## config.mk

```make
export PLATFORM = ihp-sg13g2
export DESIGN_NAME = id_hazard_ctrl_flat
export DESIGN_NICKNAME = d
export VERILOG_FILES = /design/src/rtl/id_hazard_ctrl_if.sv /design/src/rtl/id_hazard_ctrl.sv /design/src/flat_wrapper.sv
export SDC_FILE = /design/constraint.sdc
export NUM_CORES = 1
export LEC_CHECK = 0
export ABC_CLOCK_PERIOD_IN_PS = 1740
export BUFFER_PORTS_ARGS = -buffer_cell sg13g2_buf_2
export CAP_MARGIN = 20
export CORE_AREA = 24 24 87 90
export DETAILED_ROUTE_END_ITERATION = 6
export DIE_AREA = 0 0 111 114
export GPL_ROUTABILITY_DRIVEN = 0
export SLEW_MARGIN = 40
export SYNTH_ARGS = -nofsm -noshare
export SYNTH_HDL_FRONTEND = slang
export SYNTH_SLANG_ARGS = --single-unit
```

## constraint.sdc

```tcl
create_clock -name clk -period 1.74 [get_ports clk]
set_clock_uncertainty 0.2 [all_clocks]
set_input_delay 0.174 -clock clk [delete_from_list [all_inputs] [get_ports clk]]
set_output_delay 0.174 -clock clk [all_outputs]
set_load 0.02 [all_outputs]
```

## src/rtl/id_hazard_ctrl_if.sv

```systemverilog
// Signal bundle between the ID-stage pipeline datapath and the hazard controller.
// master = pipeline side (drives decode/EX/MEM info), slave = hazard controller.
interface id_hazard_ctrl_if #(parameter int STAT_W = 16);
  logic              id_valid;
  logic [5:0]        id_opcode;
  logic [4:0]        id_rs;
  logic [4:0]        id_rt;
  logic              id_equal;
  logic              ex_mem_read;
  logic              ex_reg_write;
  logic [4:0]        ex_dst;
  logic              mem_mem_read;
  logic [4:0]        mem_dst;
  logic              hold_req;
  logic              pc_write;
  logic              ifid_write;
  logic              idex_bubble;
  logic              ifid_flush;
  logic              branch_taken;
  logic [1:0]        state;
  logic [STAT_W-1:0] stall_cnt;
  logic [STAT_W-1:0] branch_cnt;

  modport master (
    output id_valid, id_opcode, id_rs, id_rt, id_equal,
           ex_mem_read, ex_reg_write, ex_dst, mem_mem_read, mem_dst, hold_req,
    input  pc_write, ifid_write, idex_bubble, ifid_flush, branch_taken,
           state, stall_cnt, branch_cnt
  );

  modport slave (
    input  id_valid, id_opcode, id_rs, id_rt, id_equal,
           ex_mem_read, ex_reg_write, ex_dst, mem_mem_read, mem_dst, hold_req,
    output pc_write, ifid_write, idex_bubble, ifid_flush, branch_taken,
           state, stall_cnt, branch_cnt
  );
endinterface

```

## src/rtl/id_hazard_ctrl.sv

```systemverilog
// ID-stage hazard/stall controller for the 5-stage MIPS pipeline (Mealy outputs, RUN/STALL/HOLD FSM).
// Optional stall/branch statistics counters are built only when HAZARD_STATS_EN is defined.
module id_hazard_ctrl #(
  parameter int STAT_W = 16
) (
  input logic             clk,
  input logic             rst_n,
  id_hazard_ctrl_if.slave hz
);

  typedef enum logic [1:0] {
    RUN   = 2'b00,
    STALL = 2'b01,
    HOLD  = 2'b10
  } state_t;

  localparam logic [5:0] OP_RTYPE = 6'b000000;
  localparam logic [5:0] OP_BEQ   = 6'b000100;
  localparam logic [5:0] OP_LW    = 6'b100011;
  localparam logic [5:0] OP_SW    = 6'b101011;

  state_t state_q, state_d;
  logic   ret_stall_q, ret_stall_d;
  logic   uses_rs, uses_rt, is_beq;
  logic   ex_match, mem_match, need_two, need_one;
  logic   pc_write, ifid_write, idex_bubble, ifid_flush, branch_taken;

  assign is_beq  = hz.id_valid && (hz.id_opcode == OP_BEQ);
  assign uses_rt = hz.id_valid && (hz.id_opcode == OP_RTYPE || hz.id_opcode == OP_SW ||
                                   hz.id_opcode == OP_BEQ);
  assign uses_rs = uses_rt || (hz.id_valid && hz.id_opcode == OP_LW);

  // Register $0 is hardwired to zero, so it never participates in a match.
  assign ex_match  = (uses_rs && hz.id_rs != 5'd0 && hz.id_rs == hz.ex_dst) ||
                     (uses_rt && hz.id_rt != 5'd0 && hz.id_rt == hz.ex_dst);
  assign mem_match = (uses_rs && hz.id_rs != 5'd0 && hz.id_rs == hz.mem_dst) ||
                     (uses_rt && hz.id_rt != 5'd0 && hz.id_rt == hz.mem_dst);

  assign need_two = is_beq && hz.ex_mem_read && ex_match;
  assign need_one = (hz.ex_mem_read && ex_match) ||
                    (is_beq && hz.ex_reg_write && ex_match) ||
                    (is_beq && hz.mem_mem_read && mem_match);

  always_ff @(posedge clk or negedge rst_n) begin
    if (!rst_n) begin
      state_q     <= RUN;
      ret_stall_q <= 1'b0;
    end else begin
      state_q     <= state_d;
      ret_stall_q <= ret_stall_d;
    end
  end

  always_comb begin
    state_d      = state_q;
    ret_stall_d  = ret_stall_q;
    pc_write     = 1'b0;
    ifid_write   = 1'b0;
    idex_bubble  = 1'b0;
    ifid_flush   = 1'b0;
    branch_taken = 1'b0;

    // A hold arriving in HOLD must not overwrite the state saved on entry.
    if (hz.hold_req) begin
      state_d = HOLD;
      if (state_q != HOLD) ret_stall_d = (state_q == STALL);
    end else begin
      case (state_q)
        RUN:     if (need_two) state_d = STALL;
        STALL:   state_d = RUN;
        HOLD:    state_d = ret_stall_q ? STALL : RUN;
        default: state_d = RUN;
      endcase
    end

    if (rst_n && !hz.hold_req) begin
      case (state_q)
        RUN: begin
          if (need_two || need_one) begin
            idex_bubble = 1'b1;
          end else begin
            pc_write     = 1'b1;
            ifid_write   = 1'b1;
            branch_taken = is_beq && hz.id_equal;
            ifid_flush   = is_beq && hz.id_equal;
          end
        end
        STALL:   idex_bubble = 1'b1;
        default: ;
      endcase
    end
  end

  assign hz.pc_write     = pc_write;
  assign hz.ifid_write   = ifid_write;
  assign hz.idex_bubble  = idex_bubble;
  assign hz.ifid_flush   = ifid_flush;
  assign hz.branch_taken = branch_taken;
  assign hz.state        = state_q;

`ifdef HAZARD_STATS_EN
  localparam logic [STAT_W-1:0] CNT_ONE = {{(STAT_W-1){1'b0}}, 1'b1};

  logic [STAT_W-1:0] stall_cnt_q, branch_cnt_q;

  // Saturating counters; HOLD forces the strobes low so it never counts.
  always_ff @(posedge clk or negedge rst_n) begin
    if (!rst_n) begin
      stall_cnt_q  <= '0;
      branch_cnt_q <= '0;
    end else begin
      if (idex_bubble && stall_cnt_q != '1)   stall_cnt_q  <= stall_cnt_q + CNT_ONE;
      if (branch_taken && branch_cnt_q != '1) branch_cnt_q <= branch_cnt_q + CNT_ONE;
    end
  end

  assign hz.stall_cnt  = stall_cnt_q;
  assign hz.branch_cnt = branch_cnt_q;
`else
  assign hz.stall_cnt  = {STAT_W{1'b0}};
  assign hz.branch_cnt = {STAT_W{1'b0}};
`endif

endmodule

```

## src/flat_wrapper.sv

```systemverilog
// flat-port wrapper written by rule: the top's interface ports become plain ports
module id_hazard_ctrl_flat 
#(
  parameter int STAT_W = 16
)
  (clk, rst_n, hz_id_valid, hz_id_opcode, hz_id_rs, hz_id_rt, hz_id_equal, hz_ex_mem_read, hz_ex_reg_write, hz_ex_dst, hz_mem_mem_read, hz_mem_dst, hz_hold_req, hz_pc_write, hz_ifid_write, hz_idex_bubble, hz_ifid_flush, hz_branch_taken, hz_state, hz_stall_cnt, hz_branch_cnt);
  id_hazard_ctrl_if #(.STAT_W(STAT_W)) hz_i ();
  input logic clk;
  input logic rst_n;
  input wire logic [$bits(hz_i.id_valid)-1:0] hz_id_valid;
  input wire logic [$bits(hz_i.id_opcode)-1:0] hz_id_opcode;
  input wire logic [$bits(hz_i.id_rs)-1:0] hz_id_rs;
  input wire logic [$bits(hz_i.id_rt)-1:0] hz_id_rt;
  input wire logic [$bits(hz_i.id_equal)-1:0] hz_id_equal;
  input wire logic [$bits(hz_i.ex_mem_read)-1:0] hz_ex_mem_read;
  input wire logic [$bits(hz_i.ex_reg_write)-1:0] hz_ex_reg_write;
  input wire logic [$bits(hz_i.ex_dst)-1:0] hz_ex_dst;
  input wire logic [$bits(hz_i.mem_mem_read)-1:0] hz_mem_mem_read;
  input wire logic [$bits(hz_i.mem_dst)-1:0] hz_mem_dst;
  input wire logic [$bits(hz_i.hold_req)-1:0] hz_hold_req;
  output wire logic [$bits(hz_i.pc_write)-1:0] hz_pc_write;
  output wire logic [$bits(hz_i.ifid_write)-1:0] hz_ifid_write;
  output wire logic [$bits(hz_i.idex_bubble)-1:0] hz_idex_bubble;
  output wire logic [$bits(hz_i.ifid_flush)-1:0] hz_ifid_flush;
  output wire logic [$bits(hz_i.branch_taken)-1:0] hz_branch_taken;
  output wire logic [$bits(hz_i.state)-1:0] hz_state;
  output wire logic [$bits(hz_i.stall_cnt)-1:0] hz_stall_cnt;
  output wire logic [$bits(hz_i.branch_cnt)-1:0] hz_branch_cnt;
  assign hz_i.id_valid = hz_id_valid;
  assign hz_i.id_opcode = hz_id_opcode;
  assign hz_i.id_rs = hz_id_rs;
  assign hz_i.id_rt = hz_id_rt;
  assign hz_i.id_equal = hz_id_equal;
  assign hz_i.ex_mem_read = hz_ex_mem_read;
  assign hz_i.ex_reg_write = hz_ex_reg_write;
  assign hz_i.ex_dst = hz_ex_dst;
  assign hz_i.mem_mem_read = hz_mem_mem_read;
  assign hz_i.mem_dst = hz_mem_dst;
  assign hz_i.hold_req = hz_hold_req;
  assign hz_pc_write = hz_i.pc_write;
  assign hz_ifid_write = hz_i.ifid_write;
  assign hz_idex_bubble = hz_i.idex_bubble;
  assign hz_ifid_flush = hz_i.ifid_flush;
  assign hz_branch_taken = hz_i.branch_taken;
  assign hz_state = hz_i.state;
  assign hz_stall_cnt = hz_i.stall_cnt;
  assign hz_branch_cnt = hz_i.branch_cnt;
  id_hazard_ctrl #(.STAT_W(STAT_W)) u_core (.clk(clk), .rst_n(rst_n), .hz(hz_i));
endmodule
```

**Word level (Yosys, flattened, before mapping)**

Index checks and enable logic that the tools add are counted.
W data, S select, Z words.

- Bits in registers: 3
- Input bits: 34
- Word-level logic and storage cells: 58

- Muxes and demuxes: 13
- Reductions and logical operators: 32
- Equal/unequal tests: 11

Operators by type and width:

| operator | number |
|---|---|
| $eq A5 B5 Y1 | 4 |
| $logic_and A1 B1 Y1 | 18 |
| $eq A6 B6 Y1 const B | 2 |
| $reduce_bool A5 Y1 | 2 |
| $mux W1 | 9 |
| $logic_or A1 B1 Y1 | 8 |
| $eq A6 B3 Y1 const B | 1 |
| $logic_not A6 Y1 | 1 |
| $mux W2 | 2 |
| $pmux W2 S2 | 1 |
| $ne A3 B2 Y1 const B | 1 |
| $eq A2 B1 Y1 const B | 1 |
| $eq A2 B2 Y1 const B | 1 |
| $logic_not A2 Y1 | 1 |
| $ne A2 B2 Y1 const B | 1 |
| $pmux W1 S2 | 1 |
| $reduce_and A2 Y1 | 1 |
| $logic_not A1 Y1 | 1 |

**Logic depth before layout (Yosys ltp)**

Gate-level depths: netlist (run 1).

- Depth after elaboration: 15
- Depth in mapped cells: 7
- Depth with buffers taken out: 6

**Least setup slack after synthesis (run 1)**

OpenSTA, ideal clock, no wires.

- Path kind: input-to-output
- Start point: input port hz_id_rt[3]
- End point: output port hz_ifid_flush
- Path buffers: 1
- Data required time: 1.366 ns
- Cell stages on the path: 7
- Setup slack: 0.128 ns
- Arrival: 1.238 ns
- Cells stage by stage: nor4_1 > nor2b_1 > nor4_2 > a22oi_1 > nor2_1 > nor4_1 > buf_1

- Longest elaborated chain between the ends: 11
- Elaborated cells between the ends (all ways): 18

Ends and longest elaborated chain:

| item | line | source |
|---|---|---|
| from (decl) | flat_wrapper.sv:13 | `input wire logic [$bits(hz_i.id_rt)-1:0] hz_id_rt;` |
| $reduce_bool A5 Y1 | id_hazard_ctrl.sv:35, id_hazard_ctrl.sv:37 |  |
| $logic_and A1 B1 Y1 | id_hazard_ctrl.sv:35, id_hazard_ctrl.sv:37 |  |
| $logic_and A1 B1 Y1 | id_hazard_ctrl.sv:35 | `(uses_rt && hz.id_rt != 5'd0 && hz.id_rt == hz.ex_dst);` |
| $logic_or A1 B1 Y1 | id_hazard_ctrl.sv:34 | `assign ex_match = (uses_rs && hz.id_rs != 5'd0 && hz.id_rs == hz.ex_dst) \|\|` |
| $logic_and A1 B1 Y1, on equally long branches | id_hazard_ctrl.sv:40, id_hazard_ctrl.sv:41 |  |
| $logic_or A1 B1 Y1 | id_hazard_ctrl.sv:40 | `assign need_one = (hz.ex_mem_read && ex_match) \|\|` |
| $logic_or A1 B1 Y1 | id_hazard_ctrl.sv:41 | `(is_beq && hz.ex_reg_write && ex_match) \|\|` |
| $logic_or A1 B1 Y1 * | id_hazard_ctrl.sv:79 | `if (need_two \|\| need_one) begin` |
| $mux W1 * (3 in series) | n/a |  |
| to (decl) | flat_wrapper.sv:24 | `output wire logic [$bits(hz_i.ifid_flush)-1:0] hz_ifid_flush;` |

Every way passes the cells marked *; elsewhere a longest branch is shown, timed or not.

**Final worst setup path (run 1)**

- Start point: input port hz_hold_req
- End point: output port hz_ifid_flush

- Longest elaborated chain between the ends: 3

Ends and longest elaborated chain:

| item | line | source |
|---|---|---|
| from (decl) | flat_wrapper.sv:20 | `input wire logic [$bits(hz_i.hold_req)-1:0] hz_hold_req;` |
| $logic_not A1 Y1 | id_hazard_ctrl.sv:76 | `if (rst_n && !hz.hold_req) begin` |
| $logic_and A1 B1 Y1 | id_hazard_ctrl.sv:76 |  |
| $mux W1 | id_hazard_ctrl.sv:76 |  |

No other way between the ends.

==> out/results.txt, run 1 <==
sequential area share after synthesis - 0.1256
maxcap violations - 0
total power - 0.0002623 W
Arr. time, crit path - 1.25 ns
row count - 16
H-tree depth - 1
Area contributors post-synth - buf_1 (22%), xnor2_1 (15%), dfrbpq_1 (13%), xor2_1 (9.9%), nor3_1 (6.2%)
ys flop type - dfrbpq_1
Max Freq - 0.6167 GHz
drt drc - 0
most instantiated cells after synthesis - buf_1 (35), xnor2_1 (12), nor3_1 (8), xor2_1 (8), nand3_1 (7)
leakage power - 144.5 nW
syn avg cell area - 10.74 µm²
clock tree buffer depth - 2
largest net degree at the start of global routing - 8
Worst-path clk slew - 0.03 ns
pre-CTS WS - 0.1829 ns
fin crit period - 1.622 ns
slew margin rel. - 0.9215
1st-pass router iterations - 4
CP max stage delay - 0.36 ns
TritonCTS clock tree - built
cells along the critical path - dlygate4sd3_1, buf_2, nor3_2, nand3_1, nor4_1, buf_2
Max IR drop VDD - 0.0006949 V
setup TNS - 0 ns
Die Span Y - 114 µm
Yosys top cell by area - buf_1
Synth Instances - 109
CP top delay family - buffers and inverters
Final Net Count - 185
Worst-Skew Late Latency - 0.13 ns
fin. max-slew vios - 0
RSZ-0062 raised after global routing - false
die extent in x - 111 µm
initial antenna violation count - 0
post-detail-place hpwl - 3656 µm
worst endpoint required time - 1.37 ns
total core area - 3803 µm²
total CTS buffers - 3
Cell Count, Final, Fillers Out - 150
fin crit share - 0.9320
PD cells - 168.1 nW/µm²
aggregate global routing overflow - 0
vias in the first global route - 764
# placed instances - 145
final instance area - 1560 µm²
max-fanout violation count - 0
fraction of layout cells with a size suffix above 1 - 0.3200
GRT Resource Usage Total - 0.04191
setup violators final - 0
# IOs - 73
first-pass GRT wire length - 5508 µm
critical path buffer and inverter count - 3
Worst Tran Pin Value - 0.1969 ns
synth unique cells - 21
Final ANT Viol Nets - 0
setup ws final - 0.1184 ns
Hold WC Path Type - in2async
#FFs+latches synth - 3
vias per cell - 4.513
antenna cell count - 0
CP Capture Type - primary output
Routed WL - 3956 µm
most frequent CP cell - buf_2
Vias - 677
top cell type's share of synthesized area - 0.2171
Area growth, synth to finish - 33.33%
CTS Sinks - 3
outcome - completed
final hold violation count - 0
die area - 12650 µm²
critical path's slowest cell - dlygate4sd3_1
CP max FO - 5
WS Path Type - in2out
num tapcells - 0
Worst setup SP type - primary input
IO Port Bufs - 40
dpl cell area - 1504 µm²
Mapped Area - 1170 µm²
Worst R2R Setup Slack - 0.87 ns
starting density of the core - 0.3077
Setup Buffers After CTS - 0
most frequent cell after synthesis - buf_1
WL per Instance - 26.37 µm
synth warn - 1
DRT iter0 DRCs - 67
clock root buffer - buf_2
-- area by class of cell --
class                      instances  area, µm²
timing repair buffer              41      379.2
fill                             259       2243
sequential                         3      147.0
multi-input combinational         65      742.1
clock inverter                     1      5.443
clock buffer                       3      27.22
tie                               32      232.2
inverter                           5      27.22
-- path summary, 6_finish.rpt --
kind,end,startpoint,cells after the start
hold / removal,u_core.ret_stall_q$_DFFE_PN0P_,rst_n,1
min in group clk,u_core.hz.state[0]$_DFFE_PN0P_,hz_ex_mem_read,4
max in group asynchronous,u_core.hz.state[1]$_DFFE_PN0P_,rst_n,1
setup / recovery,hz_ifid_flush,hz_hold_req,6
hold reg to reg,u_core.ret_stall_q$_DFFE_PN0P_,u_core.ret_stall_q$_DFFE_PN0P_,2
setup reg to reg,u_core.hz.state[0]$_DFFE_PN0P_,u_core.hz.state[1]$_DFFE_PN0P_,4
-- cells in the final DEF (no fill, tap or decap), types with 6 or more instances in the layout --
cell	netlist	layout
inv_1	5	6
xor2_1	8	8
xnor2_1	12	12
tielo	1	32
nor3_1	8	7
buf_2	0	43
nand3_1	7	7
-- worst reg2reg max path: stages, from the launching register on --
cell      delay [ns]
dfrbpq_1        0.21
inv_1           0.06
nand3_1         0.08
o21ai_1         0.11
and2_1          0.10
-- sequential cells by signal (all words and copies together) (netlist names) --
| signal | cells |
|---|---|
| u_core.ret_stall_q | 1 |
| u_core.hz.state | 2 |
-- kinds of logic after synthesis --
family	share of synthesized area
buffers and inverters	0.2403
DFF	0.1256
xor gates and xnor gates	0.2481
AOI/OAI and AO/OA	0.08670
and+or+nand+nor	0.2931
other	0.006202
-- repair_timing --
| item | 4_1_cts | 5_1_grt |
|---|---|---|
| endpoints found under the hold margin | 1 | 0 |
| hold buffers | 1 | 0 |
| gates resized for setup | 0 | 1 |
| setup endpoints to repair | 0 | 5 |
-- layer usage --
| layer | track usage | vias to the layer above | routed length, µm | share of wire |
|---|---|---|---|---|
| Metal5 | 0 | - | 0 | 0 |
| Metal4 | 0 | 0 | 18 | 0.0046 |
| Metal3 | 0.07474 | 8 | 2016 | 0.51 |
| Metal1 | - | 376 | - | - |
| Metal2 | 0.09526 | 293 | 1921 | 0.49 |
-- power by group --
part | switching [W] | total (W) | internal (W)
logic | 0.0000674 | 0.000110 | 0.0000428
clock network | 0.0000221 | 0.0000575 | 0.0000353
registers | 0.000000945 | 0.0000946 | 0.0000936
total | 0.0000904 | 0.000262 | 0.000172
-- through the flow --
step                      utilization  hold WS (ns)
after floorplan                     -       0.05686
after global placement         0.3955       0.09187
after detailed placement       0.3955       0.09489
after CTS                      0.4084       0.02873
after global routing           0.4103       0.02720
final                          0.4103       0.02942
Power figures use the tool's default switching activity.
==> run 2, diff against run 1 <==
Settings changed: CELL_PAD_IN_SITES_DETAIL_PLACEMENT set to 0, CELL_PAD_IN_SITES_GLOBAL_PLACEMENT set to 1, CORE_AREA 24 24 87 90 to unset, CORE_MARGIN set to 24, CORE_UTILIZATION set to 27, DIE_AREA 0 0 111 114 to unset, PLACE_DENSITY_LB_ADDON set to 0.1, REMOVE_ABC_BUFFERS set to 1.
==> run 2 against run 1 <==
Net effect:
- first-iteration DRC count shrank 69%
- hold slack gained 0.0063 ns
- utilization shrank 1.8 points
- register-to-register slack gained 0.02 ns
- cell count is the same
- die area grew 2.4%
- combinational power is essentially flat
- largest cell class unchanged
==> out/results.txt, run 2 (synthesis results as in run 1) <==
outcome - completed
Worst-Skew Late Latency - 0.13 ns (about the same)
Worst setup SP type - primary input
TritonCTS clock tree - built
worst endpoint required time - 1.37 ns (about the same)
Worst Tran Pin Value - 0.1891 ns (-0.007761 ns)
setup TNS - 0 ns (unchanged)
largest net degree at the start of global routing - 8 (unchanged)
Routed WL - 3812 µm (-3.6%)
drt drc - 0 (unchanged)
Setup Buffers After CTS - 0 (unchanged)
most common cell after layout, fill and taps aside - buf_2
most frequent cells in the layout - buf_2 (43), tielo (32), xnor2_1 (12), xor2_1 (8)
leakage power - 153.6 nW (+6.3%)
Arr. time, crit path - 1.24 ns (about the same)
row count - 16 (unchanged)
CP max FO - 5 (unchanged)
# IOs - 73 (unchanged)
register area - 147.0 µm² (unchanged)
Die Span Y - 113.8 µm (-0.14%)
Max IR drop VDD - 0.0008295 V (+19%)
most frequent CP cell - buf_2
post-detail-place hpwl - 3504 µm (-4.2%)
setup ws final - 0.1222 ns (+0.003810 ns)
Final Net Count - 185 (unchanged)
cells along the critical path - dlygate4sd3_1, buf_2, nor3_2, nand3_1, nor4_1, buf_2
WL per Instance - 25.41 µm (-3.6%)
antenna cell count - 0 (unchanged)
Worst Setup SP - hz_hold_req
final hold violation count - 0 (unchanged)
fin crit period - 1.618 ns (-0.003810 ns)
1st-pass router iterations - 3 (-1)
WS Path Type - in2out
fin. max-slew vios - 0 (unchanged)
critical path's slowest cell - dlygate4sd3_1
max FFs per register - 2 (unchanged)
CP max stage delay - 0.37 ns (about the same)
total core area - 3977 µm² (+4.6%)
pre-CTS WS - 0.1625 ns (-0.02034 ns)
maxcap violations - 0 (unchanged)
die area - 12960 µm² (+2.4%)
PD cells - 167.9 nW/µm² (-0.14%)
Hold WC Path Type - in2async
Max Freq - 0.6181 GHz (+0.24%)
Area growth, synth to finish - 33.33% (unchanged)
Worst-path clk slew - 0.03 ns (about the same)
multi-input logic area - 742.1 µm² (unchanged)
vias in the first global route - 758 (-0.79%)
clock root buffer - buf_2
reg2reg start - u_core.hz.state[1]$_DFFE_PN0P_
H-tree depth - 1 (unchanged)
max-fanout violation count - 0 (unchanged)
slew margin rel. - 0.9246 (+0.003095)
fin crit share - 0.9298 (-0.002190)
die extent in x - 113.8 µm (+2.6%)
first-pass GRT wire length - 5176 µm (-6.0%)
vias per cell - 4.413 (-2.2%)
DRT iter0 DRCs - 21 (-69%)
CTS Sinks - 3 (unchanged)
starting density of the core - 0.2943 (-0.01348)
final instance area - 1560 µm² (unchanged)
filler instances - 280 (+8.1%)
num tapcells - 0 (unchanged)
aggregate global routing overflow - 0 (unchanged)
GRT Resource Usage Total - 0.03817 (-0.003738)
CP Capture Type - primary output
RSZ-0062 raised after global routing - false
total CTS buffers - 3 (unchanged)
IO Port Bufs - 40 (unchanged)
clock tree buffer depth - 2 (unchanged)
Final ANT Viol Nets - 0 (unchanged)
fraction of layout cells with a size suffix above 1 - 0.3200 (unchanged)
Vias - 662 (-2.2%)
initial antenna violation count - 0 (unchanged)
total power - 0.0002620 W (-0.14%)
dpl cell area - 1504 µm² (unchanged)
setup violators final - 0 (unchanged)
## run 2: cell counts in the layout (fill, tap and decap cells not counted)
No cell type changed its count.
## run 2: final timing paths
check	endpoint	slack, ns	cells past startpoint
min	u_core.ret_stall_q$_DFFE_PN0P_	0.04	1
min reg2reg	u_core.ret_stall_q$_DFFE_PN0P_	0.14	2
min in group clk	u_core.hz.state[0]$_DFFE_PN0P_	0.11	4
max reg2reg	u_core.hz.state[0]$_DFFE_PN0P_	0.89	4
max in group asynchronous	u_core.hz.state[0]$_DFFE_PN0P_	1.28	1
max	hz_branch_taken	0.12	6
## run 2: through the flow
stage / util / hold slack (ns) / instances
after floorplan: - / 0.006230 / 105
after global placement: 0.3782 / 0.1006 / 145
after detailed placement: 0.3782 / 0.09121 / 145
after CTS: 0.3905 / 0.03651 / 150
after global routing: 0.3923 / 0.02791 / 150
final: 0.3923 / 0.03576 / 150
## run 2: power breakdown
part	total, W	switching (W)	internal [W]
sequential	0.0000946	0.000000925	0.0000936
combinational	0.000110	0.0000676	0.0000428
clock	0.0000570	0.0000215	0.0000353
total	0.000262	0.0000901	0.000172
## run 2: repair_timing
item / CTS / global route
endpoints found under the hold margin: 1 / 0
gates resized for setup: 0 / 1
hold buffers: 1 / 0
setup endpoints to repair: 0 / 5
## run 2: layout make-up
class | count | area share
multi-input cells | 65 | 0.4756
repair buffers | 41 | 0.2430
tie cells | 32 | 0.1488
flip-flops and latches | 3 | 0.09419
clock buffers | 3 | 0.01744
inverters | 5 | 0.01744
clock inverters | 1 | 0.003488
## run 2: metal layers
| metal | wire length, µm | vias up | track usage |
|---|---|---|---|
| Metal4 | 0 | 0 | 0 |
| Metal2 | 1869 | 285 | 0.08881 |
| Metal5 | 0 | - | 0 |
| Metal1 | - | 377 | - |
| Metal3 | 1942 | 0 | 0.06633 |
## run 2: critical path, delay by kind of cell
kind          cells  cell delay (ns)
simple gates      3             0.44
buf+inv           3             0.63
